### config.mk
export PLATFORM = asap7
export DESIGN_NAME = alu_decode
export DESIGN_NICKNAME = d
export VERILOG_FILES = /design/src/rtl/alu_decode.sv
export SDC_FILE = /design/constraint.sdc
export NUM_CORES = 1
export LEC_CHECK = 0
export BUFFER_PORTS_ARGS = -buffer_cell BUFx2_ASAP7_75t_R
export CORE_ASPECT_RATIO = 1.75
export CORE_UTILIZATION = 25
export CORNER = BC
export DETAILED_ROUTE_END_ITERATION = 8
export GPL_TIMING_DRIVEN = 0
export PLACE_DENSITY_LB_ADDON = 0.3
export SLEW_MARGIN = 20
export SYNTH_ARGS = -nofsm -noshare
export SYNTH_HDL_FRONTEND = slang
export SYNTH_SLANG_ARGS = --single-unit
### constraint.sdc
# times in ps, capacitances in fF
create_clock -name clk -period 180 [get_ports clk]
set_clock_uncertainty 5 [all_clocks]
set_input_delay 9 -clock clk [delete_from_list [all_inputs] [get_ports clk]]
set_output_delay 9 -clock clk [all_outputs]
set_load 3 [all_outputs]
### src/rtl/alu_decode.sv
// RV32I integer-ALU decode stage: a one-entry register slice that turns an instruction word into
// an ALU opcode, operands and writeback controls, and counts illegal instructions it accepts.
module alu_decode #(
    parameter int unsigned CNT_W = 8
) (
`ifdef USE_POWER_PINS
    inout  wire              vccd1,
    inout  wire              vssd1,
`endif
    input  logic             clk,
    input  logic             rst_n,
    input  logic             in_valid,
    output logic             in_ready,
    input  logic [31:0]      instr,
    input  logic [31:0]      pc,
    input  logic [31:0]      rs1_data,
    input  logic [31:0]      rs2_data,
    output logic             out_valid,
    input  logic             out_ready,
    output logic [3:0]       alu_op,
    output logic [31:0]      in1,
    output logic [31:0]      in2,
    output logic [4:0]       rd_addr,
    output logic             rd_wen,
    output logic             illegal,
    output logic [CNT_W-1:0] illegal_cnt
);

    localparam logic [6:0] OpcOp    = 7'b0110011;
    localparam logic [6:0] OpcOpImm = 7'b0010011;
    localparam logic [6:0] OpcLui   = 7'b0110111;
    localparam logic [6:0] OpcAuipc = 7'b0010111;
    localparam logic [6:0] F7Zero   = 7'b0000000;
    localparam logic [6:0] F7Alt    = 7'b0100000;
    localparam logic [3:0] AluAdd   = 4'b0000;
    localparam logic [3:0] AluBad   = 4'b1111;

    logic [6:0] opcode;
    logic [2:0] funct3;
    logic [6:0] funct7;
    logic [4:0] rd_field;

    assign opcode   = instr[6:0];
    assign rd_field = instr[11:7];
    assign funct3   = instr[14:12];
    assign funct7   = instr[31:25];

    // Decoded fields for the instruction currently presented on the input side.
    logic [3:0]  dec_op;
    logic [31:0] dec_in1;
    logic [31:0] dec_in2;
    logic        dec_illegal;
    logic        dec_wen;

    always_comb begin
        dec_op      = AluBad;
        dec_in1     = 32'h0;
        dec_in2     = 32'h0;
        dec_illegal = 1'b1;
        unique case (opcode)
            OpcOp: begin
                dec_op      = {instr[30], funct3};
                dec_in1     = rs1_data;
                dec_in2     = rs2_data;
                dec_illegal = !((funct7 == F7Zero) ||
                                ((funct7 == F7Alt) && ((funct3 == 3'b000) || (funct3 == 3'b101))));
            end
            OpcOpImm: begin
                dec_op      = (funct3 == 3'b101) ? {instr[30], 3'b101} : {1'b0, funct3};
                dec_in1     = rs1_data;
                dec_in2     = {{20{instr[31]}}, instr[31:20]};
                if (funct3 == 3'b001) begin
                    dec_illegal = (funct7 != F7Zero);
                end else if (funct3 == 3'b101) begin
                    dec_illegal = !((funct7 == F7Zero) || (funct7 == F7Alt));
                end else begin
                    dec_illegal = 1'b0;
                end
            end
            OpcLui: begin
                dec_op      = AluAdd;
                dec_in1     = 32'h0;
                dec_in2     = {instr[31:12], 12'h000};
                dec_illegal = 1'b0;
            end
            OpcAuipc: begin
                dec_op      = AluAdd;
                dec_in1     = pc;
                dec_in2     = {instr[31:12], 12'h000};
                dec_illegal = 1'b0;
            end
            default: ;
        endcase
        // Illegal encodings must present a canonical, side-effect-free slot.
        if (dec_illegal) begin
            dec_op  = AluBad;
            dec_in1 = 32'h0;
            dec_in2 = 32'h0;
        end
        dec_wen = !dec_illegal && (rd_field != 5'd0);
    end

    logic             out_valid_q, out_valid_d;
    logic [3:0]       alu_op_q, alu_op_d;
    logic [31:0]      in1_q, in1_d;
    logic [31:0]      in2_q, in2_d;
    logic [4:0]       rd_addr_q, rd_addr_d;
    logic             rd_wen_q, rd_wen_d;
    logic             illegal_q, illegal_d;
    logic [CNT_W-1:0] cnt_q, cnt_d;
    logic             in_xfer;
    logic             out_xfer;

    assign in_ready = !out_valid_q || out_ready;
    assign in_xfer  = in_valid && in_ready;
    assign out_xfer = out_valid_q && out_ready;

    always_comb begin
        out_valid_d = out_valid_q;
        alu_op_d    = alu_op_q;
        in1_d       = in1_q;
        in2_d       = in2_q;
        rd_addr_d   = rd_addr_q;
        rd_wen_d    = rd_wen_q;
        illegal_d   = illegal_q;
        cnt_d       = cnt_q;
        if (in_xfer) begin
            out_valid_d = 1'b1;
            alu_op_d    = dec_op;
            in1_d       = dec_in1;
            in2_d       = dec_in2;
            rd_addr_d   = rd_field;
            rd_wen_d    = dec_wen;
            illegal_d   = dec_illegal;
            if (dec_illegal && (cnt_q != {CNT_W{1'b1}})) begin
                cnt_d = cnt_q + 1'b1;
            end
        end else if (out_xfer) begin
            out_valid_d = 1'b0;
        end
    end

    always_ff @(posedge clk or negedge rst_n) begin
        if (!rst_n) begin
            out_valid_q <= 1'b0;
            alu_op_q    <= 4'h0;
            in1_q       <= 32'h0;
            in2_q       <= 32'h0;
            rd_addr_q   <= 5'h0;
            rd_wen_q    <= 1'b0;
            illegal_q   <= 1'b0;
            cnt_q       <= '0;
        end else begin
            out_valid_q <= out_valid_d;
            alu_op_q    <= alu_op_d;
            in1_q       <= in1_d;
            in2_q       <= in2_d;
            rd_addr_q   <= rd_addr_d;
            rd_wen_q    <= rd_wen_d;
            illegal_q   <= illegal_d;
            cnt_q       <= cnt_d;
        end
    end

    assign out_valid   = out_valid_q;
    assign alu_op      = alu_op_q;
    assign in1         = in1_q;
    assign in2         = in2_q;
    assign rd_addr     = rd_addr_q;
    assign rd_wen      = rd_wen_q;
    assign illegal     = illegal_q;
    assign illegal_cnt = cnt_q;

endmodule

# --- Yosys cells after proc, flatten, opt, wreduce, memory -nomap -nowiden ---
# Index checks and enable logic that the tools add are counted.
totals:
  rom_bits: 0
  register_bits: 84
  latch_bits: 0
  mem_bits_rw: 0
  inputBits: 132
  out_inout_bits: 85
  memories: 0
op_classes:
  bitwise: 0
  add_sub_neg: 1
  div: 0
  n_lt_le_gt_ge: 0
  shifts: 0
  reduce_logical: 21
  n_mux: 12
  eq_ne: 8
  mul: 0
op_table:
  columns: ["cell", "count"]
  rows:
  - ["case mux 32 bit (3 select lines)", 1]
  - ["two-way mux 32 bit", 2]
  - ["case mux 32 bit (2 select lines)", 1]
  - ["equality test 7 x 6 -> 1 bit (second input constant)", 3]
  - ["equality test 7 x 5 -> 1 bit (second input constant)", 2]
  - ["case mux 4 bit (3 select lines)", 1]
  - ["adder 8 x 1 -> 8 bit (second input constant)", 1]
  - ["two-way mux 4 bit", 2]
  - ["inequality test 8 bit (second input constant)", 1]
  - ["logical NOT 7 bit", 1]
  - ["nonzero test 7 bit", 1]
  - ["logical AND 1 bit", 5]
  - ["nonzero test 5 bit", 1]
  - ["logical NOT 1 bit", 4]
  - ["logical OR 1 bit", 4]
  - ["two-way mux 1 bit", 4]
  - ["OR reduction 2 bit", 2]
  - ["equality test 3 x 1 -> 1 bit (second input constant)", 1]
  - ["equality test 3 bit (second input constant)", 1]
  - ["logical NOT 3 bit", 1]
  - ["case mux 1 bit (3 select lines)", 1]
  - ["AND reduction 2 bit", 1]
  - ["nonzero test 2 bit", 1]

# --- Depth between registers and ports, before layout ---
# Gate-level depths: netlist of run 1.
logic_depth:
  word_depth: 8
  mapped_depth: 7
  mapped_depth_nobuf: 5

# --- Worst setup path after synthesis of run 1 ---
# OpenSTA, ideal clock, no wires.
synth_path:
  kind: "reg2reg"
  start: "reg cnt_q[2] (netlist: illegal_cnt[2])"
  end: "reg cnt_q[1] (netlist: illegal_cnt[1])"
  setup_ps: 14.7
  slack_ps: -0.4
  arrival_time_ps: 160.7
  stages_incl_launch_ff: 6
  cell_sequence: "DFFASRHQNx1 -> OR4x1 -> OAI21x1 -> OR2x2 -> AO21x1 -> XNOR2x2"
synth_between:
  elab_chain_len: 3
synth_rtl:
  columns: ["item", "line_no", "text"]
  rows:
  - ["start, declared", "110", "logic [CNT_W-1:0] cnt_q, cnt_d;"]
  - ["start signal, assigned", "161", "cnt_q <= cnt_d;"]
  - ["inequality test 8 bit", "135", "if (dec_illegal && (cnt_q != {CNT_W{1'b1}})) begin"]
  - ["logical AND 1 bit", "135", null]
  - ["AND reduction 2 bit (no line)", null, null]
# Every way passes these cells.
# A chain may end at the register's enable or synchronous reset.

# --- Worst setup path after layout of run 1 ---
layout_path:
  start: "reg out_valid_q (netlist: out_valid)"
  end: "reg in1_q[29] (netlist: in1[29])"
layout_between:
  elab_chain_len: 3
layout_rtl:
  columns: ["item", "line_no", "text"]
  rows:
  - ["start, declared", "103", "logic out_valid_q, out_valid_d;"]
  - ["start signal, assigned", "154", "out_valid_q <= out_valid_d;"]
  - ["logical NOT 1 bit", "114", "assign in_ready = !out_valid_q || out_ready;"]
  - ["logical OR 1 bit", "114", null]
  - ["logical AND 1 bit", "115", "assign in_xfer = in_valid && in_ready;"]
  - ["end signal, assigned", "156", "in1_q <= in1_d;"]
  - ["end, declared", "105", "logic [31:0] in1_q, in1_d;"]
# Every way passes these cells.

==> results.md, run 1 <==
- Outcome: finished, final reports clean
- Post-detail-place hpwl: just over 2000 um
- Max-cap violations: 0
- Clk buf depth: 2
- Placer Congestion: about 0.56
- Worst Path Required: 204 ps
- Synth cell types: 38
- Slew Limit Fails: 0
- Drt first-iter violations: 95
- TritonCTS clock tree: done
- Fin worst setup slack: 1.88 ps
- Async set-reset flop share out of synthesis: 1.00
- Worst r2r src: out_valid
- Worst Hold End: in1[4]
- Critical Path Source Type: flop
- Main area contributors after synthesis: DFFASRHQNx1, AO21x1, AND4x1, AO32x1, INVx1
- PwrDens: ~15000 mW/mm2
- GRT overflow: 0
- Layout fillers: ~1600
- Worst reg2reg setup slack: 2 ps
- Leakage: about 60 nW
- DRT antenna net count: 0
- Place WS: -31.0 ps
- Worst slew pin tran: ~88 ps
- Synthesized cell area: roughly 74 um2
- Rows: 84
- Most frequent cells after synthesis: AO21x1, INVx1, DFFASRHQNx1
- First-pass GRT wire length: roughly 3800 um
- Num CTS Buffers: 9
- Core region area: about 300 um2
- Clock power share: 0.365
- Critical path arrival: 202 ps
- Final min period: approximately 180 ps
- Final Setup Violations: 0
- Count leader, synth: AO21x1
- Mean Syn Cell Area: roughly 0.13 um2
- Clock-pin slew on the worst setup and hold paths: 15 ps
- Reg power frac: 0.313
- Hold slack: between 1.5 and 2 ps
- Vias: 7207
- Post-synth top flop: DFFASRHQNx1
- I/O pins: roughly 220
- Pre-Repair DR Iteration Count: 2
- Worst-skew pair later-pin latency: roughly 44 ps
- Crit Reg-Reg Endpoint: in1[29]
- Worst setup EP type: flop
- RSZ-0062 raised after global routing: yes
- Post-synthesis sequential area ratio: 0.428
- Internal power: between 1 and 1.5 mW
- Antenna cells: 0
- Worst setup path class: reg -> reg
- Die H: about 25 um
- Multi-input logic area: ~34 um2
- Final period utilization: 0.990
- Design area: between 100 and 150 um2
- Register-to-Register Path Depth: 5
- Sw frac: 0.339
- Layout net count: 1110
- Die width: between 15 and 20 um
- # DRC: 0
- Relative max-transition margin: 0.725
- Hold Crit Start: pc[4]
- Largest net degree at the start of global routing: 85
- Worst vdd ir: about 0.0055 V
- Hold Fails Final Rpt: 0
- Yosys top cell area share: 0.428
- Placed cell area: 98.6 um2
- Clock Tree Root: BUFx8
- Combinational group share of total power: 0.323
- Hold Crit Depth: 4
- Critical Path Fanout Max: 10
- Via/cell ratio: 6.26
- Sw Pwr: 572 uW
- Share of cells above drive strength 1: 0.479
- Hold crit path type: in -> reg
- Cell taking the most area after synthesis: DFFASRHQNx1
- Layout area overhead: 47.8%
- Seq cells post-synth: 84
- Initial Util: 0.253
- Die Area: 373 um2
- Drt total wl: around 2700 um
- Mapped Cells: 561
- Storage cell area: 31.8 um2
- Gr usage total: 0.0852
- H-tree Lvls: 3
- Clk sinks: 84
- Fmax: about 5600 MHz
- IO Port Bufs: 216
- Number of global-route vias before repair: 6867
- Yosys warns: 1
- Routed wire length per instance: roughly 2.3 um
==> power by group through the flow <==
stage / Clock (mW) / Sequential, mW / Combinational [mW]
2_1_floorplan: 0 / 0.542 / 0.289
3_3_place_gp: 0 / 0.548 / 0.450
3_5_place_dp: 0 / 0.548 / 0.451
4_1_cts: 0.625 / 0.529 / 0.523
5_1_grt: 0.647 / 0.529 / 0.571
6_report: 0.615 / 0.528 / 0.545
==> metrics by stage <==
step | util | setup TNS (ps) | power [mW] | instances
floorplan | - | 0 | 0.831 | 644
global placement | 0.336 | -1341 | 0.998 | 1028
detailed placement | 0.336 | -1361 | 1.00 | 1028
CTS | 0.369 | 0 | 1.68 | 1141
global route | 0.374 | -25.6 | 1.75 | 1151
finish | 0.374 | 0 | 1.69 | 1151
==> repair_timing <==
action | in CTS | in global routing
setup endpoints to repair | 80 | 48
setup buffers | 5 | 3
gates resized for setup | 9 | 5
cloned | 0 | 1
hold endpoints to repair | 60 | 85
pin swaps | 1 | 3
hold buffers | 92 | 5
==> flip-flops by register name, summed over array words and instances (netlist names) <==
register     count
illegal          1
out_valid        1
alu_op           4
in1             32
rd_addr          5
rd_wen           1
in2             32
illegal_cnt      8
==> metal layers <==
layer	share of wire	wire length, um	vias up	track usage
M2	0.36	959	3908	0.170
M4	0.072	192	135	0.0231
M6	0	0	0	0
M1	-	-	2738	-
M5	0.055	146	0	0.0356
M7	0	0	-	0
M3	0.51	1350	426	0.184
==> critical path, stage by stage, from the launching register on <==
cell and delay, ps:
DFFASRHQNx1 46, OA21x2 23, BUFx3 22, BUFx3 24, AND4x1 24, AO21x1 12
==> worst max-delay path by stage <==
stage	from	to	slack, ps	cells past startpoint
detailed placement	instr[25]	in2[18]	-31	8
finish	out_valid	in1[29]	2	5
global placement	instr[25]	in2[17]	-31	8
global route	illegal_cnt[0]	illegal_cnt[6]	-2	5
floorplan	illegal_cnt[2]	illegal_cnt[1]	2	5
CTS	out_valid	alu_op[3]	0.2	6
==> cell usage in the layout (no fill, tap or decap), types with 9 or more instances in the layout <==
master | synthesis | routed
BUFx2 | 44 | 349
AO21x1 | 97 | 97
INVx1 | 93 | 93
DFFASRHQNx1 | 84 | 84
TIEHIx1 | 1 | 84
AND4x1 | 53 | 53
AND2x2 | 39 | 39
AO32x1 | 38 | 38
BUFx3 | 7 | 22
AO22x1 | 19 | 19
BUFx8 | 0 | 10
OR4x1 | 9 | 9
==> kinds of logic (layout without fill, tap and decap cells) <==
kind of cell	Yosys count	in the layout	share of synthesized area
buf+inv	148	487	0.117
flops	84	84	0.428
xor+xnor	4	4	0.00882
compound gates	184	184	0.261
other cells	1	84	0.000588
simple gates	140	140	0.185
==> layout make-up <==
cell class | count | share of cell area
Tie cell | 84 | 0.0334
Sequential cell | 84 | 0.290
Clock buffer | 14 | 0.0215
Tap cell | 168 | 0.0446
Clock inverter | 2 | 0.00159
Multi-Input combinational cell | 328 | 0.308
Inverter | 93 | 0.0370
Buffer | 54 | 0.0435
Timing Repair Buffer | 324 | 0.221
Power figures use the tool's default switching activity.
==> run 2: changes to the inputs <==
- clock period: 180 -> 230 ps (I/O delays scaled with it)
==> run 2 against run 1 <==
  * Cell area is 3.3% lower
  * Count of clock-buffer cells in the layout is 1 lower
  * Largest power group unchanged
  * Sequential share of layout area rose by 0.97 points
  * Fmax fell by 12%
  * Critical path type unchanged
  * Register-to-register slack gained 25 ps
  * Combinational power shrank 30%
  * Cell count decreased by 3.6%
  * Core utilization decreased by 1.2 points
  * Clock power decreased by 24%
  * Wire length down 0.15%
==> results.md, run 2 (synthesized netlist as in run 1, its figures left out) <==
- Layout area overhead: 43.0% (was 47.8%)
- Hold crit path type: in -> reg (unchanged)
- Initial Util: 0.253 (unchanged)
- Die H: 24.8 um (unchanged)
- Reg power frac: 0.331 (was 0.313)
- Design area: 106 um2 (was 110 um2)
- Final period utilization: 0.883 (was 0.990)
- Largest net degree at the start of global routing: 85 (unchanged)
- Multi-input logic area: 33.8 um2 (was 33.9 um2)
- Critical Path Source Type: flop (unchanged)
- Die width: 15.0 um (unchanged)
- Internal power: 829 uW (was 1.12 mW)
- Sw frac: 0.347 (was 0.339)
- Worst-skew pair later-pin latency: 43 ps (was 44 ps)
- Clk sinks: 84 (unchanged)
- Final Setup Violations: 0 (unchanged)
- Num CTS Buffers: 9 (unchanged)
- I/O pins: 217 (unchanged)
- First-pass GRT wire length: 3860 um (was 3830 um)
- Finished Layout Cells: 1109 (was 1151)
- GRT overflow: 0 (unchanged)
- Max-cap violations: 0 (unchanged)
- Hold slack: 2.85 ps (was 1.80 ps)
- Critical path arrival: 227 ps (was 202 ps)
- Sw Pwr: 440 uW (was 572 uW)
- Fin worst setup slack: 27.0 ps (was 1.88 ps)
- Fmax: 4930 MHz (was 5610 MHz)
- # DRC: 0 (unchanged)
- Placed cell area: 98.6 um2 (unchanged)
- Antenna cells: 0 (unchanged)
- Worst setup path class: reg -> reg (unchanged)
- Final min period: 203 ps (was 178 ps)
- Worst vdd ir: 0.00440 V (was 0.00552 V)
- Clock Tree Root: BUFx8 (unchanged)
- Leakage: 57.0 nW (was 60.3 nW)
- Vias: 6969 (was 7207)
- Place WS: 17.7 ps (was -31.0 ps)
- Outcome: finished, final reports clean (unchanged)
- Total power: 1.27 mW (was 1.69 mW)
- Clk buf depth: 2 (unchanged)
- Drt first-iter violations: 120 (was 95)
- Number of global-route vias before repair: 6826 (was 6867)
- Hold Fails Final Rpt: 0 (unchanged)
- DRT antenna net count: 0 (unchanged)
- Critical Path Fanout Max: 10 (unchanged)
- Worst Path Required: 254 ps (was 204 ps)
- Rows: 84 (unchanged)
- Clock-pin slew on the worst setup and hold paths: 13 ps (was 15 ps)
- Pre-Repair DR Iteration Count: 3 (was 2)
- H-tree Lvls: 3 (unchanged)
- Worst slew pin tran: 86.0 ps (was 88.1 ps)
- M3 routed WL: 1340 um (was 1350 um)
- M2 Wirelength: 922 um (was 959 um)
- TritonCTS clock tree: done (unchanged)
- Layout fillers: 1555 (was 1591)
- Storage cell area: 31.8 um2 (unchanged)
- Routed wire length per instance: 2.39 um (was 2.30 um)
- Share of cells above drive strength 1: 0.455 (was 0.479)
- Relative max-transition margin: 0.731 (was 0.725)
- M4 wire len: 204 um (was 192 um)
- Drt total wl: 2650 um (about the same)
- RSZ-0062 raised after global routing: no (was yes)
- Clock power share: 0.370 (was 0.365)
- Die Area: 373 um2 (unchanged)
- Setup tns final: 0 ps (unchanged)
- Commonest non-fill, non-tap cell in the layout: BUFx2 (unchanged)
- Commonest non-fill, non-tap cells in the layout: BUFx2, AO21x1, INVx1 (unchanged)
- Placed cells: 1028 (unchanged)
- Worst setup EP type: flop (unchanged)
- IO Port Bufs: 216 (unchanged)
- PwrDens: 11900 mW/mm2 (was 15400 mW/mm2)
- Gr usage total: 0.0862 (was 0.0852)
- Finished Core Util: 0.362 (was 0.374)
- Core region area: 294 um2 (unchanged)
- Layout net count: 1068 (was 1110)
- Post-detail-place hpwl: 2060 um (was 2050 um)
- Combinational group share of total power: 0.299 (was 0.323)
- Placer Congestion: 0.549 (was 0.558)
- Slew Limit Fails: 0 (unchanged)
- Via/cell ratio: 6.28 (was 6.26)
run 2: final cells by class:
class / count / share of cell area
clock buffers: 13 / 0.0210
repair buffers: 281 / 0.197
flip-flops and latches: 84 / 0.299
well taps: 168 / 0.0461
inverters: 93 / 0.0383
clock inverters: 3 / 0.00206
multi-input cells: 328 / 0.318
plain buffers: 55 / 0.0433
tie cells: 84 / 0.0346
run 2: timing repair:
action / CTS / global route
endpoints found under the hold margin: 51 / 47
hold buffers: 57 / 6
setup buffers: 0 / 0
resized for setup: 0 / 0
run 2: metal layers:
metal  up-vias  part of all wire  track usage
M1        2654                 -            -
M2        3752              0.35        0.167
M3         423              0.51        0.183
M4         140             0.077       0.0251
M5           0             0.068       0.0448
M6           0                 0            0
M7           -                 0            0
run 2: final timing paths:
check	startpoint	endpoint	slack, ps	depth (start not counted)
min in group asynchronous	rst_n	illegal_cnt[0]	4	5
max in group asynchronous	rst_n	in1[28]	159	6
max	out_valid	alu_op[1]	27	6
max reg2reg	out_valid	alu_op[1]	27	6
min reg2reg	in2[31]	in2[31]	34	1
min	pc[13]	in1[13]	3	4
run 2: power by group through the flow:
stage	registers, mW	logic (mW)	clock network [mW]
2_1_floorplan	0.424	0.226	0
3_3_place_gp	0.429	0.352	0
3_5_place_dp	0.429	0.354	0
4_1_cts	0.421	0.375	0.477
5_1_grt	0.423	0.396	0.496
6_report	0.420	0.380	0.469
run 2: critical path, cell delays in order, from the launching register on:
cell and delay, ps:
DFFASRHQNx1 46, OR2x2 20, BUFx2 16, NAND2x1 27
BUFx2 35, AO21x1 17, OA22x2 16
==> run 3: changes to the inputs <==
- PLACE_DENSITY_LB_ADDON: 0.3 -> unset
- TNS_END_PERCENT: unset -> 30
- clock period: 230 -> 240 ps (I/O delays scaled with it)
==> run 3 against run 2 <==
  * Largest cell class unchanged
  * Die area is the same
  * Highest routed layer unchanged
  * Critical path depth unchanged
  * Worst hold slack got worse by 0.14 ps
  * Non-clock buffer count is 7 lower
  * Total power shrank 3.0%
  * Count of clock-buffer cells in the layout increased by 1
  * Register-to-register slack better by 17 ps
  * Combinational power is 4% lower
  * Core utilization decreased by 0.13 points
==> results.md, run 3 (synthesized netlist as in run 1, its figures left out) <==
- Slowest-stage cell, CP: DFFASRHQNx1 (unchanged)
- Commonest non-fill, non-tap cell in the layout: BUFx2 (unchanged)
- M2 Wirelength: 899 um (was 922 um)
- Worst vdd ir: 0.00412 V (was 0.00440 V)
- Worst Path Required: 264 ps (was 254 ps)
- Largest net degree at the start of global routing: 85 (unchanged)
- Clk sinks: 84 (unchanged)
- Final period utilization: 0.818 (was 0.883)
- Drt total wl: 2640 um (was 2650 um)
- Commonest non-fill, non-tap cells in the layout: BUFx2, AO21x1, INVx1 (unchanged)
- Die Area: 373 um2 (unchanged)
- Critical Path Fanout Max: 10 (unchanged)
- Final Setup Violations: 0 (unchanged)
- Num CTS Buffers: 9 (unchanged)
- DRT antenna net count: 0 (unchanged)
- Worst-skew pair later-pin latency: 43 ps (about the same)
- Clk buf depth: 2 (unchanged)
- Initial Util: 0.253 (unchanged)
- Die width: 15.0 um (unchanged)
- Antenna cells: 0 (unchanged)
- I/O pins: 217 (unchanged)
- H-tree Lvls: 3 (unchanged)
- Top cell by count, worst path: BUFx2 (unchanged)
- Setup tns final: 0 ps (unchanged)
- First-pass GRT wire length: 3820 um (was 3860 um)
- IO Port Bufs: 216 (unchanged)
- Slew Limit Fails: 0 (unchanged)
- M3 routed WL: 1350 um (was 1340 um)
- Outcome: finished, final reports clean (unchanged)
- Worst slew pin tran: 59.1 ps (was 86.0 ps)
- Core region area: 294 um2 (unchanged)
- Layout area overhead: 42.5% (was 43.0%)
- Via/cell ratio: 6.40 (was 6.28)
- Drt first-iter violations: 121 (was 120)
- Placer Congestion: 0.553 (was 0.549)
- Hold crit path type: in -> async (was in -> reg)
- Number of global-route vias before repair: 6733 (was 6826)
- Die H: 24.8 um (unchanged)
- GRT overflow: 0 (unchanged)
- Top layer in use: M5 (unchanged)
- TritonCTS clock tree: done (unchanged)
- Max-cap violations: 0 (unchanged)
- Hold Fails Final Rpt: 0 (unchanged)
- Leakage: 56.7 nW (was 57.0 nW)
- M4 wire len: 235 um (was 204 um)
- Gr usage total: 0.0852 (was 0.0862)
- Clock-pin slew on the worst setup and hold paths: 14 ps (was 13 ps)
- Fmax: 5100 MHz (was 4930 MHz)
- Placed cell area: 98.6 um2 (unchanged)
- RSZ-0062 raised after global routing: no (unchanged)
- Final min period: 196 ps (was 203 ps)
- Rows: 84 (unchanged)
- Worst setup EP type: flop (unchanged)
- Critical path arrival: 221 ps (was 227 ps)
- Critical Path Source Type: flop (unchanged)
- PwrDens: 11600 mW/mm2 (was 11900 mW/mm2)
- PostCTS Resize Cnt: 0 (unchanged)
- Worst setup path class: reg -> reg (unchanged)
- Pre-Repair DR Iteration Count: 4 (was 3)
- Crit path cell chain: OR2x2, BUFx2, NAND2x1, BUFx2, AO21x1, OA22x2 (unchanged)
- Clock Tree Root: BUFx8 (unchanged)
- Relative max-transition margin: 0.815 (was 0.731)
- Vias: 7049 (was 6969)
- # DRC: 0 (unchanged)
- Share of cells above drive strength 1: 0.451 (was 0.455)
- Post-detail-place hpwl: 2060 um (about the same)
- Slowest stage delay, CP: 45 ps (was 46 ps)
- Routed wire length per instance: 2.40 um (was 2.39 um)
- Layout net count: 1061 (was 1068)
- Design area: 106 um2 (about the same)
- Hold slack: 2.71 ps (was 2.85 ps)
## run 3: changes by cell type in the layout (fill, tap and decap cells not counted)
cell,previous run,this run
INVx4,0,2
INVx3,3,0
BUFx2,323,316
BUFx8,11,12
## run 3: worst max-delay path: cells and delay by family (launching register included)
family	cells	cell delay [ps]
flip-flops	1	45
AO/OA/AOI/OAI	2	33
buffers and inverters	2	49
AND/OR/NAND/NOR	2	44
## run 3: power breakdown
part           leakage (nW)  switching, mW  internal (mW)
registers              8.76         0.0340          0.369
clock network          2.23          0.202          0.263
logic                  45.7          0.185          0.178
## run 3: path summary, 6_finish.rpt
kind	startpoint	end	slack (ps)	depth (start not counted)
max	out_valid	alu_op[1]	44	6
min	rst_n	in1[29]	3	5
max reg2reg	out_valid	alu_op[1]	44	6
min reg2reg	illegal_cnt[7]	illegal_cnt[7]	35	1
max in group asynchronous	rst_n	illegal_cnt[6]	172	6
min in group clk	pc[11]	in1[11]	3	4
## run 3: area by class of cell
cell class / instances / area (um2)
fillers: 1565 / 188
clock inverters: 2 / 0.175
repair buffers: 274 / 20.5
multi-input cells: 328 / 33.8
well taps: 168 / 4.90
inverters: 93 / 4.07
plain buffers: 55 / 4.61
flip-flops and latches: 84 / 31.8
clock buffers: 14 / 2.41
tie cells: 84 / 3.67
## run 3: per-stage QoR
| step | worst slack, ps | total power, mW | cells | util |
|---|---|---|---|---|
| after floorplan | 59.6 | 0.623 | 644 | - |
| after global placement | 24.7 | 0.750 | 1028 | 0.336 |
| after detailed placement | 24.7 | 0.752 | 1028 | 0.336 |
| after CTS | 40.5 | 1.24 | 1095 | 0.357 |
| after global routing | 35.6 | 1.28 | 1102 | 0.360 |
| final | 43.7 | 1.23 | 1102 | 0.360 |
## run 3: per-layer routing
| layer | up-vias | track usage |
|---|---|---|
| M7 | - | 0 |
| M6 | 0 | 0 |
| M5 | 0 | 0.0346 |
| M4 | 138 | 0.0306 |
| M3 | 465 | 0.184 |
| M2 | 3807 | 0.165 |
| M1 | 2639 | - |
## run 3: what timing repair did
item	CTS	global route
hold buffers	51	5
setup buffers	0	0
setup endpoints to repair	0	0
endpoints found under the hold margin	47	42
